<file path="src/rtl/crtc_pkg.sv">
// CRTC register file shared definitions: register indices,
// field widths and the power-on register table.
package crtc_pkg;

  localparam int NREGS = 16;

  localparam logic [4:0] R0_H_TOTAL     = 5'd0;
  localparam logic [4:0] R1_H_DISPLAYED = 5'd1;
  localparam logic [4:0] R2_H_SYNC_POS  = 5'd2;
  localparam logic [4:0] R3_SYNC_WIDTH  = 5'd3;
  localparam logic [4:0] R4_V_TOTAL     = 5'd4;
  localparam logic [4:0] R5_V_ADJUST    = 5'd5;
  localparam logic [4:0] R6_V_DISPLAYED = 5'd6;
  localparam logic [4:0] R7_V_SYNC_POS  = 5'd7;
  localparam logic [4:0] R9_SCAN_LINE   = 5'd9;
  localparam logic [4:0] R12_START_HI   = 5'd12;
  localparam logic [4:0] R13_START_LO   = 5'd13;
  localparam logic [4:0] R14_CURSOR_HI  = 5'd14;
  localparam logic [4:0] R15_CURSOR_LO  = 5'd15;

  localparam int H_W    = 8;
  localparam int SW_W   = 4;
  localparam int V_W    = 7;
  localparam int ADJ_W  = 5;
  localparam int SCAN_W = 5;
  localparam int ADDR_W = 14;

  function automatic logic [7:0] reset_val(input logic [3:0] idx);
    logic [7:0] v;
    v = 8'h00;
    case (idx)
      4'd0:    v = 8'd63;
      4'd1:    v = 8'd40;
      4'd2:    v = 8'd48;
      4'd3:    v = 8'h15;
      4'd4:    v = 8'd32;
      4'd6:    v = 8'd25;
      4'd7:    v = 8'd28;
      4'd9:    v = 8'd7;
      4'd12:   v = 8'h10;
      default: v = 8'h00;
    endcase
    return v;
  endfunction

  function automatic logic reg_exists(input logic [4:0] idx);
    return (idx <= 5'd15) && (idx != 5'd8) &&
           (idx != 5'd10) && (idx != 5'd11);
  endfunction

endpackage

</file>
<file path="src/rtl/crtc_edge_det.sv">
// Rising-edge detector against a registered copy of the input.
module crtc_edge_det (
  input  logic clk_i,
  input  logic reset_ni,
  input  logic sig_i,
  output logic rise_o
);

  logic sig_q, sig_d;

  always_comb sig_d = sig_i;

  always_ff @(posedge clk_i or negedge reset_ni) begin
    if (!reset_ni) sig_q <= 1'b0;
    else           sig_q <= sig_d;
  end

  assign rise_o = sig_i & ~sig_q;

endmodule

</file>
<file path="src/rtl/crtc_regs.sv">
// CRTC CPU-visible register file with staging registers that
// commit to the timing outputs at each vertical sync.
module crtc_regs
  import crtc_pkg::*;
#(
  parameter bit IMMEDIATE = 1'b0
) (
  input  logic              clk_i,
  input  logic              reset_ni,
  input  logic              cs_i,
  input  logic              rs_i,
  input  logic              we_i,
  input  logic              rd_i,
  input  logic [7:0]        data_i,
  output logic [7:0]        data_o,
  input  logic              v_sync_i,
  output logic [H_W-1:0]    h_total_o,
  output logic [H_W-1:0]    h_displayed_o,
  output logic [H_W-1:0]    h_sync_pos_o,
  output logic [SW_W-1:0]   h_sync_width_o,
  output logic [SW_W-1:0]   v_sync_width_o,
  output logic [V_W-1:0]    v_total_o,
  output logic [ADJ_W-1:0]  v_adjust_o,
  output logic [V_W-1:0]    v_displayed_o,
  output logic [V_W-1:0]    v_sync_pos_o,
  output logic [SCAN_W-1:0] scan_line_o,
  output logic [ADDR_W-1:0] display_start_o,
  output logic [ADDR_W-1:0] cursor_o,
  output logic              pending_o
);

  logic [4:0] idx_q, idx_d;
  logic [7:0] data_q, data_d;
  logic [7:0] stg_q [NREGS];
  logic [7:0] stg_d [NREGS];
  logic [7:0] com [NREGS];
  logic       rise;
  logic       dwr;
  logic       changed;

  crtc_edge_det u_vs_edge (
    .clk_i    (clk_i),
    .reset_ni (reset_ni),
    .sig_i    (v_sync_i),
    .rise_o   (rise)
  );

  always_comb begin
    idx_d   = idx_q;
    stg_d   = stg_q;
    data_d  = data_q;
    dwr     = 1'b0;
    changed = 1'b0;
    if (cs_i && we_i && !rs_i) idx_d = data_i[4:0];
    if (cs_i && we_i && rs_i && reg_exists(idx_q)) begin
      dwr = 1'b1;
      changed = (stg_q[idx_q[3:0]] != data_i);
      stg_d[idx_q[3:0]] = data_i;
    end
    // a simultaneous write wins; the read is dropped
    if (cs_i && rd_i && !we_i) begin
      if (!rs_i)                        data_d = 8'h00;
      else if (idx_q == R14_CURSOR_HI) data_d = com[14];
      else if (idx_q == R15_CURSOR_LO) data_d = com[15];
      else                              data_d = 8'h00;
    end
  end

  always_ff @(posedge clk_i or negedge reset_ni) begin
    if (!reset_ni) begin
      idx_q  <= 5'd0;
      data_q <= 8'h00;
      for (int i = 0; i < NREGS; i++)
        stg_q[i] <= reset_val(4'(i));
    end else begin
      idx_q  <= idx_d;
      data_q <= data_d;
      for (int i = 0; i < NREGS; i++)
        stg_q[i] <= stg_d[i];
    end
  end

  if (IMMEDIATE) begin : g_imm
    assign com       = stg_q;
    assign pending_o = 1'b0;
    logic unused_imm;
    assign unused_imm = rise ^ dwr ^ changed;
  end else begin : g_stage
    logic [7:0] com_q [NREGS];
    logic [7:0] com_d [NREGS];
    logic       pend_q, pend_d;

    // staging is forwarded so a write on the boundary clk commits too
    always_comb begin
      com_d  = com_q;
      pend_d = pend_q;
      if (changed) pend_d = 1'b1;
      if (rise) begin
        com_d  = stg_d;
        pend_d = 1'b0;
      end
    end

    always_ff @(posedge clk_i or negedge reset_ni) begin
      if (!reset_ni) begin
        pend_q <= 1'b0;
        for (int i = 0; i < NREGS; i++)
          com_q[i] <= reset_val(4'(i));
      end else begin
        pend_q <= pend_d;
        for (int i = 0; i < NREGS; i++)
          com_q[i] <= com_d[i];
      end
    end

    assign com       = com_q;
    assign pending_o = pend_q;
    logic unused_stg;
    assign unused_stg = dwr;
  end

  assign data_o          = data_q;
  assign h_total_o       = com[0];
  assign h_displayed_o   = com[1];
  assign h_sync_pos_o    = com[2];
  assign h_sync_width_o  = com[3][3:0];
  assign v_sync_width_o  = com[3][7:4];
  assign v_total_o       = com[4][6:0];
  assign v_adjust_o      = com[5][4:0];
  assign v_displayed_o   = com[6][6:0];
  assign v_sync_pos_o    = com[7][6:0];
  assign scan_line_o     = com[9][4:0];
  assign display_start_o = {com[12][5:0], com[13]};
  assign cursor_o        = {com[14][5:0], com[15]};

  logic unused_bits;
  assign unused_bits = ^{com[4][7], com[5][7:5], com[6][7],
                         com[7][7], com[8], com[9][7:5],
                         com[10], com[11], com[12][7:6]};

endmodule
</file>
<file path="config.mk">
export PLATFORM = asap7
export DESIGN_NAME = crtc_regs
export DESIGN_NICKNAME = d
export VERILOG_FILES = /design/src/rtl/crtc_pkg.sv /design/src/rtl/crtc_edge_det.sv /design/src/rtl/crtc_regs.sv
export SDC_FILE = /design/constraint.sdc
export NUM_CORES = 1
export LEC_CHECK = 0
export BUFFER_PORTS_ARGS = -buffer_cell BUFx2_ASAP7_75t_R
export CORE_ASPECT_RATIO = 1.4
export CORE_MARGIN = 2
export CORE_UTILIZATION = 30
export CORNER = BC
export CTS_CLUSTER_SIZE = 25
export DETAILED_ROUTE_END_ITERATION = 7
export REMOVE_ABC_BUFFERS = 1
export SYNTH_ARGS = -nofsm -noshare
export SYNTH_HDL_FRONTEND = slang
export SYNTH_SLANG_ARGS = --single-unit
</file>
<file path="constraint.sdc">
# times in ps, capacitances in fF
create_clock -name clk_i -period 350 [get_ports clk_i]
set_input_delay 52.5 -clock clk_i [delete_from_list [all_inputs] [get_ports clk_i]]
set_output_delay 52.5 -clock clk_i [all_outputs]
set_load 5 [all_outputs]
</file>
<file path="asap7_excerpts/config.mk">
# Excerpt of asap7/config.mk
# The design's config.mk overrides what is set with ?=.
export DONT_USE_CELLS          = *x1p*_ASAP7* *xp*_ASAP7*
export DONT_USE_CELLS          += SDF* ICG*
export PLACE_DENSITY ?= 0.60
export MIN_ROUTING_LAYER       ?= M2
export MIN_CLK_ROUTING_LAYER   ?= M4
export MAX_ROUTING_LAYER       ?= M7
</file>
<file path="asap7_excerpts/tech.lef">
# Excerpt of asap7/lef/asap7_tech_1x_201209.lef
LAYER M1
  TYPE ROUTING ;
  DIRECTION VERTICAL ;
  PITCH 0.036 ;
  WIDTH 0.018 ;
END M1
LAYER M2
  TYPE ROUTING ;
  DIRECTION HORIZONTAL ;
  WIDTH 0.018 ;
  PITCH 0.045 0.036 ;
END M2
LAYER M3
  TYPE ROUTING ;
  DIRECTION VERTICAL ;
  PITCH 0.036 ;
  WIDTH 0.018 ;
END M3
LAYER M4
  TYPE ROUTING ;
  DIRECTION HORIZONTAL ;
  PITCH 0.048 ;
  WIDTH 0.024 ;
END M4
LAYER M5
  TYPE ROUTING ;
  DIRECTION VERTICAL ;
  PITCH 0.048 ;
  WIDTH 0.024 ;
END M5
LAYER M6
  TYPE ROUTING ;
  DIRECTION HORIZONTAL ;
  PITCH 0.064 ;
  WIDTH 0.032 ;
END M6
LAYER M7
  TYPE ROUTING ;
  DIRECTION VERTICAL ;
  PITCH 0.064 ;
  WIDTH 0.032 ;
  TYPE ROUTING ;
  DIRECTION VERTICAL ;
END M7
# Excerpt of asap7/lef/asap7sc7p5t_28_R_1x_220121a.lef
SITE asap7sc7p5t
  CLASS CORE ;
  SIZE 0.054 BY 0.270 ;
END asap7sc7p5t
</file>
<file path="asap7_excerpts/setRC.tcl">
# Excerpt of asap7/setRC.tcl
# kohm/um and fF/um, for estimates until the routed wires are extracted.
set_layer_rc -layer M2 -resistance 4.62311E-02 -capacitance 1.84542E-01
set_layer_rc -layer M3 -resistance 3.63251E-02 -capacitance 1.53955E-01
set_layer_rc -layer M4 -resistance 2.03083E-02 -capacitance 1.89434E-01
set_layer_rc -layer M5 -resistance 1.93005E-02 -capacitance 1.71593E-01
set_layer_rc -layer M6 -resistance 1.18619E-02 -capacitance 1.76146E-01
set_layer_rc -layer M7 -resistance 1.25311E-02 -capacitance 1.47030E-01
set_wire_rc -signal -resistance 3.23151E-02 -capacitance 1.73323E-01
set_wire_rc -clock -resistance 5.13971E-02 -capacitance 1.44549E-01
</file>
<file path="asap7_excerpts/cells.lib">
/* An excerpt, not the whole library; the values are those that the flow read. It holds, for a
   selection of cell families, the type with the most instances after synthesis (run 1). Some cells
   of the worst setup path after synthesis (run 1) are included. Delay tables are given for some
   arcs of that path. Further tables are examples, with their first few index points only. All files
   have the units and conditions of the first. Everything else is left out. */
/* asap7/lib/NLDM/asap7sc7p5t_INVBUF_RVT_FF_nldm_220122.lib.gz */
library (asap7sc7p5t_INVBUF_RVT_FF_nldm_211120) {
  delay_model : table_lookup;
  capacitive_load_unit (1,ff);
  leakage_power_unit : "1pW";
  time_unit : "1ps";
  voltage_unit : "1V";
  nom_temperature : 0;
  nom_voltage : 0.77;
  operating_conditions (PVT_0P77V_0C) {
    process : 1;
    temperature : 0;
    voltage : 0.77;
  }
  cell (BUFx2_ASAP7_75t_R) {
    area : 0.0729;
    leakage_power () {
      value : 86.9786;
    }
    pin (Y) {
      direction : output;
      function : "A";
    }
    pin (A) {
      direction : input;
      capacitance : 0.577042;
      rise_capacitance : 0.577042;
      fall_capacitance : 0.576706;
    }
  }
  cell (INVx1_ASAP7_75t_R) {
    area : 0.04374;
    leakage_power () {
      value : 32.6162;
    }
    pin (Y) {
      direction : output;
      function : "!A";
    }
    pin (A) {
      direction : input;
      capacitance : 0.683716;
      rise_capacitance : 0.683678;
      fall_capacitance : 0.683716;
    }
  }
}
/* asap7/lib/NLDM/asap7sc7p5t_OA_RVT_FF_nldm_211120.lib.gz */
library (asap7sc7p5t_OA_RVT_FF_nldm_211120) {
  lu_table_template (delay_template_7x7_x1) {
    variable_1 : input_net_transition;
    variable_2 : total_output_net_capacitance;
  }
  cell (OA21x2_ASAP7_75t_R) {
    area : 0.10206;
    pin (Y) {
      direction : output;
      function : "(A1 * B) + (A2 * B)";
      timing () {
        related_pin : "A2";
        timing_sense : positive_unate;
        timing_type : combinational;
        cell_fall (delay_template_7x7_x1) {
          index_1 ("5, 10, 20, 40, 80, 160, 320");
          index_2 ("1.44, 2.88, 5.76, 11.52, 23.04, 46.08, 92.16");
          values ( \
            "16.8908, 19.3758, 23.4994, 30.7403, 44.3639, 71.1847, 124.669", \
            "18.2879, 20.7219, 24.8418, 32.0861, 45.7278, 72.5619, 126.048", \
            "21.2878, 23.7336, 27.8441, 35.063, 48.6815, 75.5031, 128.989", \
            "25.9783, 28.526, 32.736, 40.0696, 53.6931, 80.4713, 133.941", \
            "32.7493, 35.4234, 39.6951, 47.078, 60.8561, 87.7316, 141.215", \
            "42.1868, 45.1017, 49.6483, 57.189, 70.8879, 97.8209, 151.503", \
            "55.9443, 59.1944, 64.178, 72.1613, 86.1501, 112.922, 166.247" \
          );
        }
      }
    }
    pin (A1) {
      direction : input;
      capacitance : 0.618357;
      rise_capacitance : 0.61012;
      fall_capacitance : 0.618357;
    }
    pin (A2) {
      direction : input;
      capacitance : 0.64849;
      rise_capacitance : 0.64849;
      fall_capacitance : 0.648421;
    }
    pin (B) {
      direction : input;
      capacitance : 0.636321;
      rise_capacitance : 0.636321;
      fall_capacitance : 0.629252;
    }
  }
}
/* asap7/lib/NLDM/asap7sc7p5t_SIMPLE_RVT_FF_nldm_211120.lib.gz */
library (asap7sc7p5t_SIMPLE_RVT_FF_nldm_250407) {
  lu_table_template (delay_template_7x7) {
    variable_1 : input_net_transition;
    variable_2 : total_output_net_capacitance;
  }
  power_lut_template (power_template_7x7) {
    variable_1 : input_transition_time;
    variable_2 : total_output_net_capacitance;
  }
  cell (NAND2x1_ASAP7_75t_R) {
    area : 0.08748;
    cell_leakage_power : 73.0228;
    leakage_power () {
      value : 73.0228;
    }
    pin (Y) {
      direction : output;
      function : "(!A) + (!B)";
      internal_power () {
        related_pin : "B";
        rise_power (power_template_7x7) {
          index_1 ("5, 10");
          index_2 ("0.72, 1.44");
          values ( \
            "0.258992, 0.283162", \
            "0.236216, 0.257186" \
          );
        }
      }
    }
    pin (A) {
      direction : input;
      capacitance : 1.07898;
      rise_capacitance : 1.07898;
      fall_capacitance : 1.04531;
    }
    pin (B) {
      direction : input;
      capacitance : 1.08055;
      rise_capacitance : 1.07894;
      fall_capacitance : 1.08055;
    }
  }
  cell (OR5x1_ASAP7_75t_R) {
    area : 0.11664;
    pin (Y) {
      direction : output;
      function : "(A) + (B) + (C) + (D) + (E)";
      timing () {
        related_pin : "C";
        timing_sense : positive_unate;
        timing_type : combinational;
        cell_fall (delay_template_7x7) {
          index_1 ("5, 10, 20, 40, 80, 160, 320");
          index_2 ("0.72, 1.44, 2.88, 5.76, 11.52, 23.04, 46.08");
          values ( \
            "29.7342, 32.9143, 38.0693, 46.563, 61.2939, 88.5743, 141.993", \
            "30.6795, 33.8577, 39.0094, 47.5047, 62.2355, 89.54, 142.947", \
            "32.4741, 35.6496, 40.7989, 49.2955, 64.0319, 91.3211, 144.733", \
            "35.7405, 38.9704, 44.1566, 52.6885, 67.4474, 94.7496, 148.139", \
            "40.6715, 43.9765, 49.3429, 58.0988, 73.124, 100.549, 154.001", \
            "48.8954, 52.3934, 57.9426, 66.8773, 82.0493, 109.69, 163.447", \
            "62.9215, 66.7393, 72.7266, 82.1166, 97.534, 125.382, 179.063" \
          );
        }
      }
    }
    pin (A) {
      direction : input;
      capacitance : 0.56734;
      rise_capacitance : 0.56734;
      fall_capacitance : 0.565436;
    }
    pin (B) {
      direction : input;
      capacitance : 0.522478;
      rise_capacitance : 0.511084;
      fall_capacitance : 0.522478;
    }
    pin (C) {
      direction : input;
      capacitance : 0.520474;
      rise_capacitance : 0.508527;
      fall_capacitance : 0.520474;
    }
    pin (D) {
      direction : input;
      capacitance : 0.52088;
      rise_capacitance : 0.508005;
      fall_capacitance : 0.52088;
    }
    pin (E) {
      direction : input;
      capacitance : 0.561649;
      rise_capacitance : 0.547954;
      fall_capacitance : 0.561649;
    }
  }
}
/* asap7/lib/NLDM/asap7sc7p5t_SEQ_RVT_FF_nldm_220123.lib */
library (asap7sc7p5t_SEQ_RVT_FF_nldm_220123) {
  power_lut_template (passive_power_template_7x1) {
    variable_1 : input_transition_time;
  }
  cell (DFFASRHQNx1_ASAP7_75t_R) {
    area : 0.37908;
    leakage_power () {
      value : 190.671;
    }
    pin (QN) {
      direction : output;
      function : "IQN";
    }
    pin (CLK) {
      direction : input;
      capacitance : 0.503152;
      rise_capacitance : 0.503152;
      fall_capacitance : 0.502958;
      internal_power () {
        when : "(!D * !RESETN * !SETN * !QN)";
        rise_power (passive_power_template_7x1) {
          index_1 ("5, 10, 20");
          values ( \
            "0.3345, 0.32966, 0.324972" \
          );
        }
      }
    }
    pin (D) {
      direction : input;
      capacitance : 0.623429;
      rise_capacitance : 0.623429;
      fall_capacitance : 0.620511;
    }
    pin (RESETN) {
      direction : input;
      capacitance : 0.802909;
      rise_capacitance : 0.802909;
      fall_capacitance : 0.800303;
    }
    pin (SETN) {
      direction : input;
      capacitance : 1.16446;
      rise_capacitance : 1.16211;
      fall_capacitance : 1.16446;
    }
    ff (IQN,IQNN) {
      clear : "!SETN";
      clocked_on : "CLK";
      next_state : "!D";
      preset : "!RESETN";
    }
  }
}
</file>
**Word-level counts from Yosys, hierarchy flattened**

Cells that the tools add are included.

- Register bits after elaboration: 236
- Input port bits: 15
- Output and inout port bits: 100

- $lt $le $gt $ge: 3
- Equality and inequality tests: 6
- Multiplexer cells: 13
- Bitwise operators: 3
- Reductions and logical operators: 13

Operators by type and width:

| operator | number |
|---|---|
| 128-bit bitwise mux | 1 |
| 128-bit 2-to-1 mux | 1 |
| 8-bit 2-to-1 mux | 6 |
| 8-bit binary-select mux with 4-bit select | 1 |
| 8-bit demux with 4-bit select | 1 |
| 5-bit by 4-bit != test with 1-bit output (second input constant) | 3 |
| 5-bit by 4-bit equality test with 1-bit output (second input constant) | 2 |
| 1-bit logical AND | 10 |
| 8-bit != test | 1 |
| 5-bit greater-or-equal comparator (second input constant) | 1 |
| 5-bit by 4-bit <= comparator with 1-bit output (second input constant) | 1 |
| 5-bit by 1-bit less-than comparator with 1-bit output (second input constant) | 1 |
| 4-bit NOT with 5-bit output | 1 |
| 1-bit 2-to-1 mux | 3 |
| 1-bit logical NOT | 2 |
| 2-bit nonzero test | 1 |
| 1-bit AND | 1 |
| 1-bit NOT | 1 |

**Logic depth before layout (Yosys ltp)**

Gate-level depths: netlist (run 1).

- Depth after elaboration: 8
- Gate-level depth with buffers: 11
- Mapped depth without buffers: 8

**Cells and area by module**

Synthesis (run 1) repeated with hierarchy kept, for this count alone.

- Cells, all modules: 1243
- Area, all modules: 175.266 sq um

Modules (own cells, without submodules):

| module | instances | cells each | area an instance (sq um) |
|---|---|---|---|
| crtc_regs | 1 | 1240 | 174.698 |
| crtc_edge_det | 1 | 3 | 0.569 |

**Least setup slack after synthesis (run 1)**

No wires, ideal clock.

- Path type: flip-flop to flip-flop
- Start point: register idx_q[3]
- End point: register g_stage.pend_q (netlist: pending_o)
- Setup time: 5.3 ps
- Arrival: 248.3 ps
- Data required time: 344.7 ps
- Path slack: 96.3 ps
- Cell stages (with the launch flop): 10
- Buffers on the path: 1
- Path through: DFFASRHQNx1 INVx1 AND2x2 BUFx2 OA211x2 AO21x1 OR5x1 OR5x1 OA21x2 AO21x2

- Word-level cells in the longest chain between the ends: 7

Ends and longest elaborated chain:

| what | RTL line | RTL |
|---|---|---|
| start, declared | crtc_regs.sv:32 | `logic [4:0] idx_q, idx_d;` |
| start signal, assigned | crtc_regs.sv:76 | `idx_q <= idx_d;` |
| 4-bit NOT with 5-bit output (implied by the code) (tied with other cells) | crtc_regs.sv:57 | `changed = (stg_q[idx_q[3:0]] != data_i);` |
| 8-bit binary-select mux with 4-bit select / 1-bit logical AND (equally long branches) | crtc_regs.sv:57, crtc_pkg.sv:47 |  |
| 8-bit 2-to-1 mux (implied by the code) / 1-bit logical AND (equally long branches) | crtc_regs.sv:57, crtc_pkg.sv:47 |  |
| 8-bit 2-to-1 mux (implied by the code) / 1-bit logical AND (equally long branches) | crtc_regs.sv:57, crtc_pkg.sv:48 |  |
| 8-bit != test / 1-bit logical AND (equally long branches) | crtc_regs.sv:57, crtc_regs.sv:55 |  |
| 1-bit 2-to-1 mux (*) | crtc_regs.sv:55 | `if (cs_i && we_i && rs_i && reg_exists(idx_q)) begin` |
| 2-bit nonzero test (no source line) (*) | n/a |  |
| end signal, assigned | crtc_regs.sv:110 | `pend_q <= pend_d;` |
| end, declared | crtc_regs.sv:91 | `logic pend_q, pend_d;` |

Every way passes the cells marked *; elsewhere a longest branch is shown, timed or not. The select of a mux whose other input is x is not followed.
A chain may end at the register's enable or synchronous reset.

**Worst setup path after layout (run 1)**

- Start point: register idx_q[1]
- End point: register g_stage.pend_q (netlist: pending_o)

The elaborated chain is that of the path after synthesis.

**Use of the excerpt's cells after synthesis (run 1)**

Cells by type:

| cell type | number | total area (sq um) |
|---|---|---|
| DFFASRHQNx1 | 236 | 89.463 |
| INVx1 | 173 | 7.567 |
| NAND2x1 | 166 | 14.522 |
| BUFx2 | 163 | 11.883 |
| OA21x2 | 113 | 11.533 |
| OR5x1 | 13 | 1.516 |
| types not in the excerpt (22) | 404 | 40.168 |
| all cells | 1268 | 176.651 |

**Cell delays on the worst setup path before layout (run 1)**

No wires, ideal clock.

- Path type: flip-flop to flip-flop
- Launch clock arrival: 0.0 ps

Arc by arc:

| cell type | timing arc | edge in and out | input slew (ps) | output load (fF) | arc delay (ps) | arrival at the output (ps) |
|---|---|---|---|---|---|---|
| DFFASRHQNx1 | CLK->QN | rise->rise | 0.0 | 4.71 | 50.9 | 50.9 |
| INVx1 | A->Y | rise->fall | 37.9 | 2.47 | 16.7 | 67.6 |
| AND2x2 | B->Y | fall->fall | 20.6 | 1.45 | 18.9 | 86.5 |
| BUFx2 | A->Y | fall->fall | 7.9 | 6.30 | 21.0 | 107.5 |
| OA211x2 | C->Y | fall->fall | 18.6 | 0.63 | 29.8 | 137.4 |
| AO21x1 | B->Y | fall->fall | 9.2 | 0.56 | 15.4 | 152.8 |
| OR5x1 | E->Y | fall->fall | 6.4 | 0.52 | 30.9 | 183.7 |
| OR5x1 | C->Y | fall->fall | 10.2 | 0.65 | 30.4 | 214.1 |
| OA21x2 | A2->Y | fall->fall | 10.9 | 0.64 | 17.2 | 231.3 |
| AO21x2 | B->Y | fall->fall | 6.1 | 0.62 | 17.0 | 248.3 |

- Arrival: 248.3 ps
- Data required time: 344.7 ps
- Path slack: 96.3 ps

==> results of run 1 <==
power by group through the flow:
| stage | sequential [mW] | combinational (mW) | clock (mW) |
|---|---|---|---|
| 5_1_grt | 1.23 | 1.15 | 0.810 |
| 3_5_place_dp | 1.24 | 1.09 | 0 |
| 2_1_floorplan | 1.26 | 0.841 | 0 |
| 4_1_cts | 1.22 | 1.10 | 0.780 |
| 6_report | 1.22 | 1.09 | 0.767 |
| 3_3_place_gp | 1.24 | 1.09 | 0 |
synthesized netlist by cell type, types with 10 or more instances:
cell type | n | area, sq um
OA211x2 | 66 | 7.70
AO21x1 | 112 | 9.80
NAND2x1 | 166 | 14.5
AND3x1 | 21 | 1.84
OAI21x1 | 12 | 1.40
AND2x2 | 91 | 7.96
OR5x1 | 13 | 1.52
OA21x2 | 113 | 11.5
BUFx2 | 163 | 11.9
OR2x2 | 10 | 0.875
AOI21x1 | 10 | 1.17
DFFASRHQNx1 | 236 | 89.5
NOR2x1 | 24 | 2.10
INVx1 | 173 | 7.57
through the flow:
| stage | setup WS (ps) | util [%] |
|---|---|---|
| after global placement | 50.4 | 33.0 |
| after global routing | 23.9 | 34.0 |
| after detailed placement | 46.8 | 33.0 |
| final | 26.6 | 34.0 |
| after CTS | 50.4 | 34.0 |
| after floorplan | -212 | - |
area by class of cell:
cell class	count	area [sq um]
fill	2785	382
sequential	236	89.5
multi-input combinational	684	66.5
timing repair buffer	138	11.1
tie	236	10.3
inverter	174	7.63
tap	210	6.12
clock buffer	19	4.87
clock inverter	5	0.685
worst register-to-register path: stages (launching register included):
cell and delay [ps]:
DFFASRHQNx1 53, BUFx24 29, OA211x2 112, OR3x1 24, AND4x1 15, OR5x1 29
OR4x1 28, OA21x2 17, AO21x2 17
logic make-up after synthesis:
kind of cell           after synthesis  synth area share, %
AOI/OAI and AO/OA                  339                 20.1
buffers and inverters              347                 11.7
DFF                                236                 50.6
other                                1               0.0248
and+or+nand+nor                    345                 17.5
how the worst min path moves through the flow:
stage	startpoint	endpoint
after detailed placement	stg_q[32]	stg_q[32]
after floorplan	reset_ni	display_start_o[12]
after CTS	v_sync_i	u_vs_edge.sig_q
after global placement	stg_q[32]	stg_q[32]
final	v_sync_i	u_vs_edge.sig_q
after global routing	v_sync_i	u_vs_edge.sig_q
per-layer routing:
layer	global-route usage [%]	wire (um)	share of wire (%)
M2	13.8	1530	36
M3	13.5	2190	52
M4	1.65	407	9.6
M5	1.36	115	2.7
M6	0	0	0
M7	0	0	0
sequential cells by signal, summed over array words and instances (netlist names), 7 cells and up:
| register | flops |
|---|---|
| data_o | 8 |
| stg_q | 128 |
| v_displayed_o | 7 |
| h_displayed_o | 8 |
| display_start_o | 14 |
| h_total_o | 8 |
| cursor_o | 14 |
| h_sync_pos_o | 8 |
| v_total_o | 7 |
| v_sync_pos_o | 7 |
what timing repair did:
item | 4_1_cts | 5_1_grt
gates resized for setup | 0 | 0
hold buffers | 2 | 0
hold endpoints to repair | 4 | 0
==> impl_metrics.toml, run 1 <==
[placed_design]
dpl.hpwl_mm = 3.04
dp.cells = 1676
placed_area_sq_um = 191
place_congestion = 0.572
port_buffers = 114

[power]
seq_power_share_pct = 39.6
p_sw_share_pct = 35.0
power_leakage_nw = 99.5
p_int_mw = 2.00
power-per-cell-area_nw_per_um2 = 15600
p_comb_share_pct = 35.5
ir_drop_mv = 4.79
p_sw_mw = 1.08
power_frac_clock_pct = 25.0
p_total_mw = 3.08

[worst_setup_path]
timing.rr.start = "idx_q[1]"
end_kind = "flop"
crit_start = "idx_q[1]"
cp_num_cells = 8
crit_family = "simple AND/OR/NAND/NOR gates"
path_buf_inv = 1
critPathArrivalTime_ps = 388
endpoint = "pending_o"
critPathMaxFanout = 80
cp.required_ps = 414
crit_path_max_incr_delay_ps = 54
worstSetupStartpointType = "flop"
crit_chain = "BUFx24 > OA211x2 > OR3x1 > AND4x1 > OR5x1 > OR4x1 > OA21x2 > AO21x2"
critical_path_class = "reg -> reg"
r2r_slack_ps = 27
reg2reg_to = "pending_o"
worst_r2r_path_depth = 8
slowest_stage = "OA211x2"

[die]
coreArea_sq_um = 579
io_pins = 115
die_w_um = 24.5
die_y_um = 32.7
dieArea_sq_um = 802
start_util_pct = 30.5
row_count = 105

[global_route]
grt_pass1_vias = 10500
grt.total_usage_pct = 6.27
grt.overflow.total = 0
grt_pass1_wl_mm = 6.36
grt_max_degree = 81

[routing]
wl_per_cell_um = 2.49
first_pass_iters = 4
wl_mm = 4.24
ant_nets = 0
drc_errors = 0
vias = 11600
via_per_inst = 6.79
drt_iter0_drc = 241

[synth]
ys_seq_area_share_pct = 50.6
yosys_warnings = 1
ys_seq_elements = 236
netlist_area_sq_um = 177
async_flop_share_pct = 100
syn_inst = 1268
synth_cell_type_count = 28
syn_area_per_cell_sq_um = 0.139
synthFlopType = "DFFASRHQNx1"

[clocking]
cts_sinks = 236
htreeDepth = 1
root_buffer = "BUFx8"
clockBufferDepth = 3
clkLatencyLatePin_ps = 66
path_clk_slew_ps = 18
cts_tree = "done"
cts_setup_buffers = 0
numCtsBuffers = 14

[sta]
slew-limit-headroom_pct = 39.1
fin_worst_skew_ps = 7.04
whs_ps = 3.94
fin_crit_sh_pct = 92.4
rsz0062_at_grt = "false"
totalNegativeSetupSlack_ps = 0
max_freq_mhz = 3090
finalCriticalPeriod_ps = 323
hold_viol = 0
finalMaxSlewViolations = 0
setup_violations = 0
worst_pin_slew_ps = 195

[cells_and_area]
postLayoutCellArea_sq_um = 197
final_cell_mix = "236 x DFFASRHQNx1, 236 x TIEHIx1, 173 x INVx1, 165 x NAND2x1, 117 x BUFx2"
area_growth_pct = 11.3
layout.nets = 1499
n_antenna_cell = 0
layout-drive-gt1-share_pct = 30.5
stdcell_count = 1702

[hold_path]
hold_path_class = "in -> reg"
hold-path-cell-count = 2

[job]
cap_violations = 0

[outcome]
status = "finished clean"
Power figures use the tool's default switching activity.
==> inputs of run 2 (changes only) <==
--- a/config.mk
+++ b/config.mk
@@ -8,10 +8,11 @@
 export BUFFER_PORTS_ARGS = -buffer_cell BUFx2_ASAP7_75t_R
 export CORE_ASPECT_RATIO = 1.4
 export CORE_MARGIN = 2
-export CORE_UTILIZATION = 30
+export CORE_UTILIZATION = 52
 export CORNER = BC
 export CTS_CLUSTER_SIZE = 25
 export DETAILED_ROUTE_END_ITERATION = 7
+export PLACE_DENSITY = 0.73
 export REMOVE_ABC_BUFFERS = 1
 export SYNTH_ARGS = -nofsm -noshare
 export SYNTH_HDL_FRONTEND = slang
==> run 2 against run 1 <==
  * Sequential power about the same
  * Clock-buffer cell count down 2
  * Largest cell class unchanged
  * Sequential cell count unchanged
  * First-iteration DRC count up 10%
  * Non-clock buffer count down 4
  * Power down 3.0%
  * Highest routed layer unchanged
  * Via count up 0.16%
==> impl_metrics.toml, run 2 (synthesis results as in run 1) <==
[placed_design]
place_congestion = 0.579
dp.cells = 1622
port_buffers = 114
placed_area_sq_um = 189
dpl.hpwl_mm = 2.63
post-place-ws_ps = 64.3

[cells_and_area]
layout.nets = 1494
n_antenna_cell = 0
postLayoutCellArea_sq_um = 194
regMostFlops = "stg_q"
stdcell_count = 1642
fill_cells = 1788
layout-drive-gt1-share_pct = 30.0
area_growth_pct = 9.57
largest_reg_flops = 128
final_cell_mix = "236 x DFFASRHQNx1, 236 x TIEHIx1, 173 x INVx1, 165 x NAND2x1, 116 x BUFx2"

[global_route]
grt.overflow.total = 0
grt_max_degree = 50
grt.total_usage_pct = 8.69
grt_pass1_wl_mm = 5.81
grt_pass1_vias = 10300

[routing]
drc_errors = 0
first_pass_iters = 4
via_per_inst = 7.05
wl_mm = 3.72
drt_iter0_drc = 265
vias = 11600
wl_per_cell_um = 2.27
ant_nets = 0

[clocking]
clkLatencyLatePin_ps = 62
clockBufferDepth = 3
numCtsBuffers = 13
htreeDepth = 1
cts_setup_buffers = 0
cts_sinks = 236
root_buffer = "BUFx8"
cts_tree = "done"
path_clk_slew_ps = 17

[die]
io_pins = 115
coreArea_sq_um = 335
die_w_um = 19.6
dieArea_sq_um = 505
start_util_pct = 52.8
row_count = 80
die_y_um = 25.8

[sta]
fin_crit_sh_pct = 83.8
hold_viol = 0
finalMaxSlewViolations = 0
max_freq_mhz = 3410
fin_worst_skew_ps = 6.46
worst_pin_slew_ps = 121
slew-limit-headroom_pct = 62.2
rsz0062_at_grt = "false"
setup_violations = 0
finalCriticalPeriod_ps = 293
setup_ws_ps = 56.8
whs_ps = 4.41

[worst_setup_path]
end_kind = "flop"
critPathMaxFanout = 16
critPathArrivalTime_ps = 338
cp.required_ps = 395
timing.rr.start = "idx_q[2]"
reg2reg_to = "v_total_o[0]"
worst_r2r_path_depth = 6
r2r_slack_ps = 57
worstSetupStartpointType = "flop"
endpoint = "v_total_o[0]"
crit_start = "idx_q[2]"
critical_path_class = "reg -> reg"

[outcome]
status = "finished clean"

[power]
power-per-cell-area_nw_per_um2 = 15400
p_total_mw = 2.98
power_leakage_nw = 98.1
ir_drop_mv = 6.99

[job]
cap_violations = 0

[hold_path]
hold_path_class = "in -> reg"
==> run 2: area by class of cell <==
class / count / area [sq um] / share of cell area (%)
inverters: 174 / 7.63 / 3.94
clock buffers: 17 / 4.45 / 2.30
tie cells: 236 / 10.3 / 5.33
well taps: 160 / 4.67 / 2.41
multi-input cells: 684 / 66.5 / 34.3
flip-flops and latches: 236 / 89.5 / 46.2
clock inverters: 1 / 0.0875 / 0.0452
repair buffers: 134 / 10.5 / 5.42
==> run 2: metrics by stage <==
stage | utilization [%] | setup TNS [ps]
after floorplan | - | -25659
after global placement | 56.4 | 0
after detailed placement | 56.4 | 0
after CTS | 57.8 | 0
after global routing | 57.8 | 0
final | 57.8 | 0
==> run 2: critical path, stage by stage (launching register included) <==
cell	delay (ps)
DFFASRHQNx1	74
INVx1	47
AND3x1	47
NAND2x1	45
NAND2x1	20
OA21x2	19
OA21x2	16
==> run 2: timing repair <==
item	CTS	global route
hold buffers	2	0
hold endpoints to repair	7	0
resized for setup	0	0
==> run 2: how the worst min path moves through the flow <==
stage                     startpoint             endpoint  slack (ps)  cells past startpoint
after global routing        v_sync_i      u_vs_edge.sig_q           1                      2
after detailed placement   stg_q[44]            stg_q[44]          33                      1
after global placement     stg_q[46]            stg_q[46]          33                      1
after floorplan             reset_ni  display_start_o[12]          27                      0
final                       v_sync_i      u_vs_edge.sig_q           4                      2
after CTS                   v_sync_i      u_vs_edge.sig_q           3                      2
==> run 2: metal layers <==
metal	GRT usage, %	routed length, um
M7	0	0
M6	0	0
M5	1.25	66
M4	1.98	380
M3	18.7	1940
M2	20.3	1340
==> run 2: report_power, final <==
group | switching, mW | internal [mW] | leakage (nW) | total [mW]
registers | 0.113 | 1.11 | 28.1 | 1.22
logic | 0.583 | 0.487 | 65.5 | 1.07
clock network | 0.334 | 0.356 | 4.44 | 0.690
total | 1.03 | 1.95 | 98.1 | 2.98
==> inputs of run 3 (changes only) <==
--- a/config.mk
+++ b/config.mk
@@ -12,7 +12,7 @@
 export CORNER = BC
 export CTS_CLUSTER_SIZE = 25
 export DETAILED_ROUTE_END_ITERATION = 7
-export PLACE_DENSITY = 0.73
+export PLACE_DENSITY = 0.75
 export REMOVE_ABC_BUFFERS = 1
 export SYNTH_ARGS = -nofsm -noshare
 export SYNTH_HDL_FRONTEND = slang
==> constraint.sdc (replaced) <==
# times in ps, capacitances in fF
create_clock -name clk_i -period 260 [get_ports clk_i]
set_input_delay 39 -clock clk_i [delete_from_list [all_inputs] [get_ports clk_i]]
set_output_delay 39 -clock clk_i [all_outputs]
set_load 5 [all_outputs]
==> run 3 against run 2 <==
  * Utilization is 1.5 points higher
  * Maximum frequency increased by 14%
  * Worst hold slack got worse by 2.0 ps
  * Sequential power rose by 35%
  * Routed wire length up 3.2%
  * Combinational power is 40% higher
  * Critical path type unchanged
  * Largest cell class unchanged
==> impl_metrics.toml, run 3 (synthesis results as in run 1) <==
[cells_and_area]
area_growth_pct = 12.4
regMostFlops = "stg_q"
layout-drive-gt1-share_pct = 32.3
stdcell_count = 1690
largest_reg_flops = 128
n_antenna_cell = 0
layout.nets = 1540
final_cell_mix = "236 x DFFASRHQNx1, 236 x TIEHIx1, 172 x INVx1, 165 x NAND2x1, 120 x BUFx2"

[worst_setup_path]
end_kind = "flop"
critical_path_class = "reg -> reg"
critPathMaxFanout = 24
worstSetupStartpointType = "flop"
critPathArrivalTime_ps = 317
cp.required_ps = 319

[global_route]
grt_max_degree = 86
grt.overflow.total = 0
grt.total_usage_pct = 8.91
grt_pass1_wl_mm = 5.92
grt_pass1_vias = 10600

[outcome]
status = "finished clean"

[routing]
first_pass_iters = 4
wl_m4_um = 392
vias = 11700
highest-signal-layer = "M5"
via_per_inst = 6.95
wl_per_cell_um = 2.27
wl_m2_mm = 1.31
drt_iter0_drc = 359
ant_nets = 0
wl_mm = 3.84
wl_m3_mm = 2.04
drc_errors = 0

[clocking]
cts_tree = "done"
root_buffer = "BUFx8"
clkLatencyLatePin_ps = 65
numCtsBuffers = 13
path_clk_slew_ps = 19
clockBufferDepth = 3
cts_sinks = 236
htreeDepth = 1

[sta]
slew-limit-headroom_pct = 60.3
rsz0062_at_grt = "true"
setup_violations = 0
finalCriticalPeriod_ps = 258
hold_viol = 0
fin_crit_sh_pct = 99.2
fin_worst_skew_ps = 7.40
max_freq_mhz = 3880
worst_pin_slew_ps = 127
finalMaxSlewViolations = 0

[job]
cap_violations = 0

[placed_design]
port_buffers = 114
dp.cells = 1663
dpl.hpwl_mm = 2.86
place_congestion = 0.602

[die]
die_w_um = 19.6
coreArea_sq_um = 335
dieArea_sq_um = 505
die_y_um = 25.8
start_util_pct = 52.8
io_pins = 115
row_count = 80

[power]
ir_drop_mv = 9.76
power-per-cell-area_nw_per_um2 = 20600
p_total_mw = 4.09
power_leakage_nw = 103

[hold_path]
hold_path_class = "in -> async"
## run 3: critical path, cell delays in order, from the launching register on
cell and delay, ps:
DFFASRHQNx1 43, BUFx3 20, BUFx6f 22, NAND2x1 8, OA211x2 28, OA211x2 22, AO21x1 16, OR5x1 32
OR4x1 24, OA21x2 17, AO21x2 17
## run 3: metal layers
layer  global-route usage (%)  up-vias
M1                          -     4262
M2                       19.8     6629
M3                       19.8      763
M4                       1.82       88
M5                       1.66        0
M6                          0        0
M7                          0        -
## run 3: what timing repair did
| item | CTS | global route |
|---|---|---|
| setup buffers | 0 | 2 |
| endpoints found under the hold margin | 33 | 0 |
| hold buffers | 5 | 0 |
| gates resized for setup | 1 | 3 |
| setup endpoints to repair | 1 | 1 |
## run 3: where the power goes
group          internal, mW  leakage [nW]  switching, mW  total, mW
logic                 0.696          70.7          0.800       1.50
registers              1.49          28.1          0.154       1.65
clock network         0.488          4.59          0.459      0.947
total                  2.68           103           1.41       4.09
## run 3: final timing paths
check | from | end | slack (ps) | cells after the start
max | idx_q[1] | pending_o | 2 | 10
min reg2reg | stg_q[43] | stg_q[43] | 34 | 1
max reg2reg | idx_q[1] | pending_o | 2 | 10
min | reset_ni | stg_q[31] | 2 | 3
min in group clk_i | v_sync_i | u_vs_edge.sig_q | 3 | 3
max in group asynchronous | reset_ni | v_sync_pos_o[2] | 179 | 4
## run 3: stage by stage
step / cell area [sq um] / hold WS [ps] / TNS [ps] / setup WS, ps / utilization (%)
floorplan: 174 / 13.2 / -44289 / -302 / -
global placement: 193 / 33.2 / 0 / 4.60 / 57.7
finish: 199 / 2.41 / 0 / 2.15 / 59.3
global route: 199 / 1.30 / -2.65 / -2.65 / 59.3
CTS: 198 / 0.122 / 0 / 0.666 / 59.2
detailed placement: 193 / 33.4 / 0 / 3.11 / 57.7
## run 3: layout make-up
| type | instances | area, sq um |
|---|---|---|
| tie cells | 236 | 10.3 |
| repair buffers | 180 | 15.3 |
| clock inverters | 2 | 0.219 |
| flip-flops and latches | 236 | 89.5 |
| inverters | 174 | 7.64 |
| fillers | 1781 | 136 |
| multi-input cells | 684 | 66.5 |
| well taps | 160 | 4.67 |
| clock buffers | 18 | 4.52 |
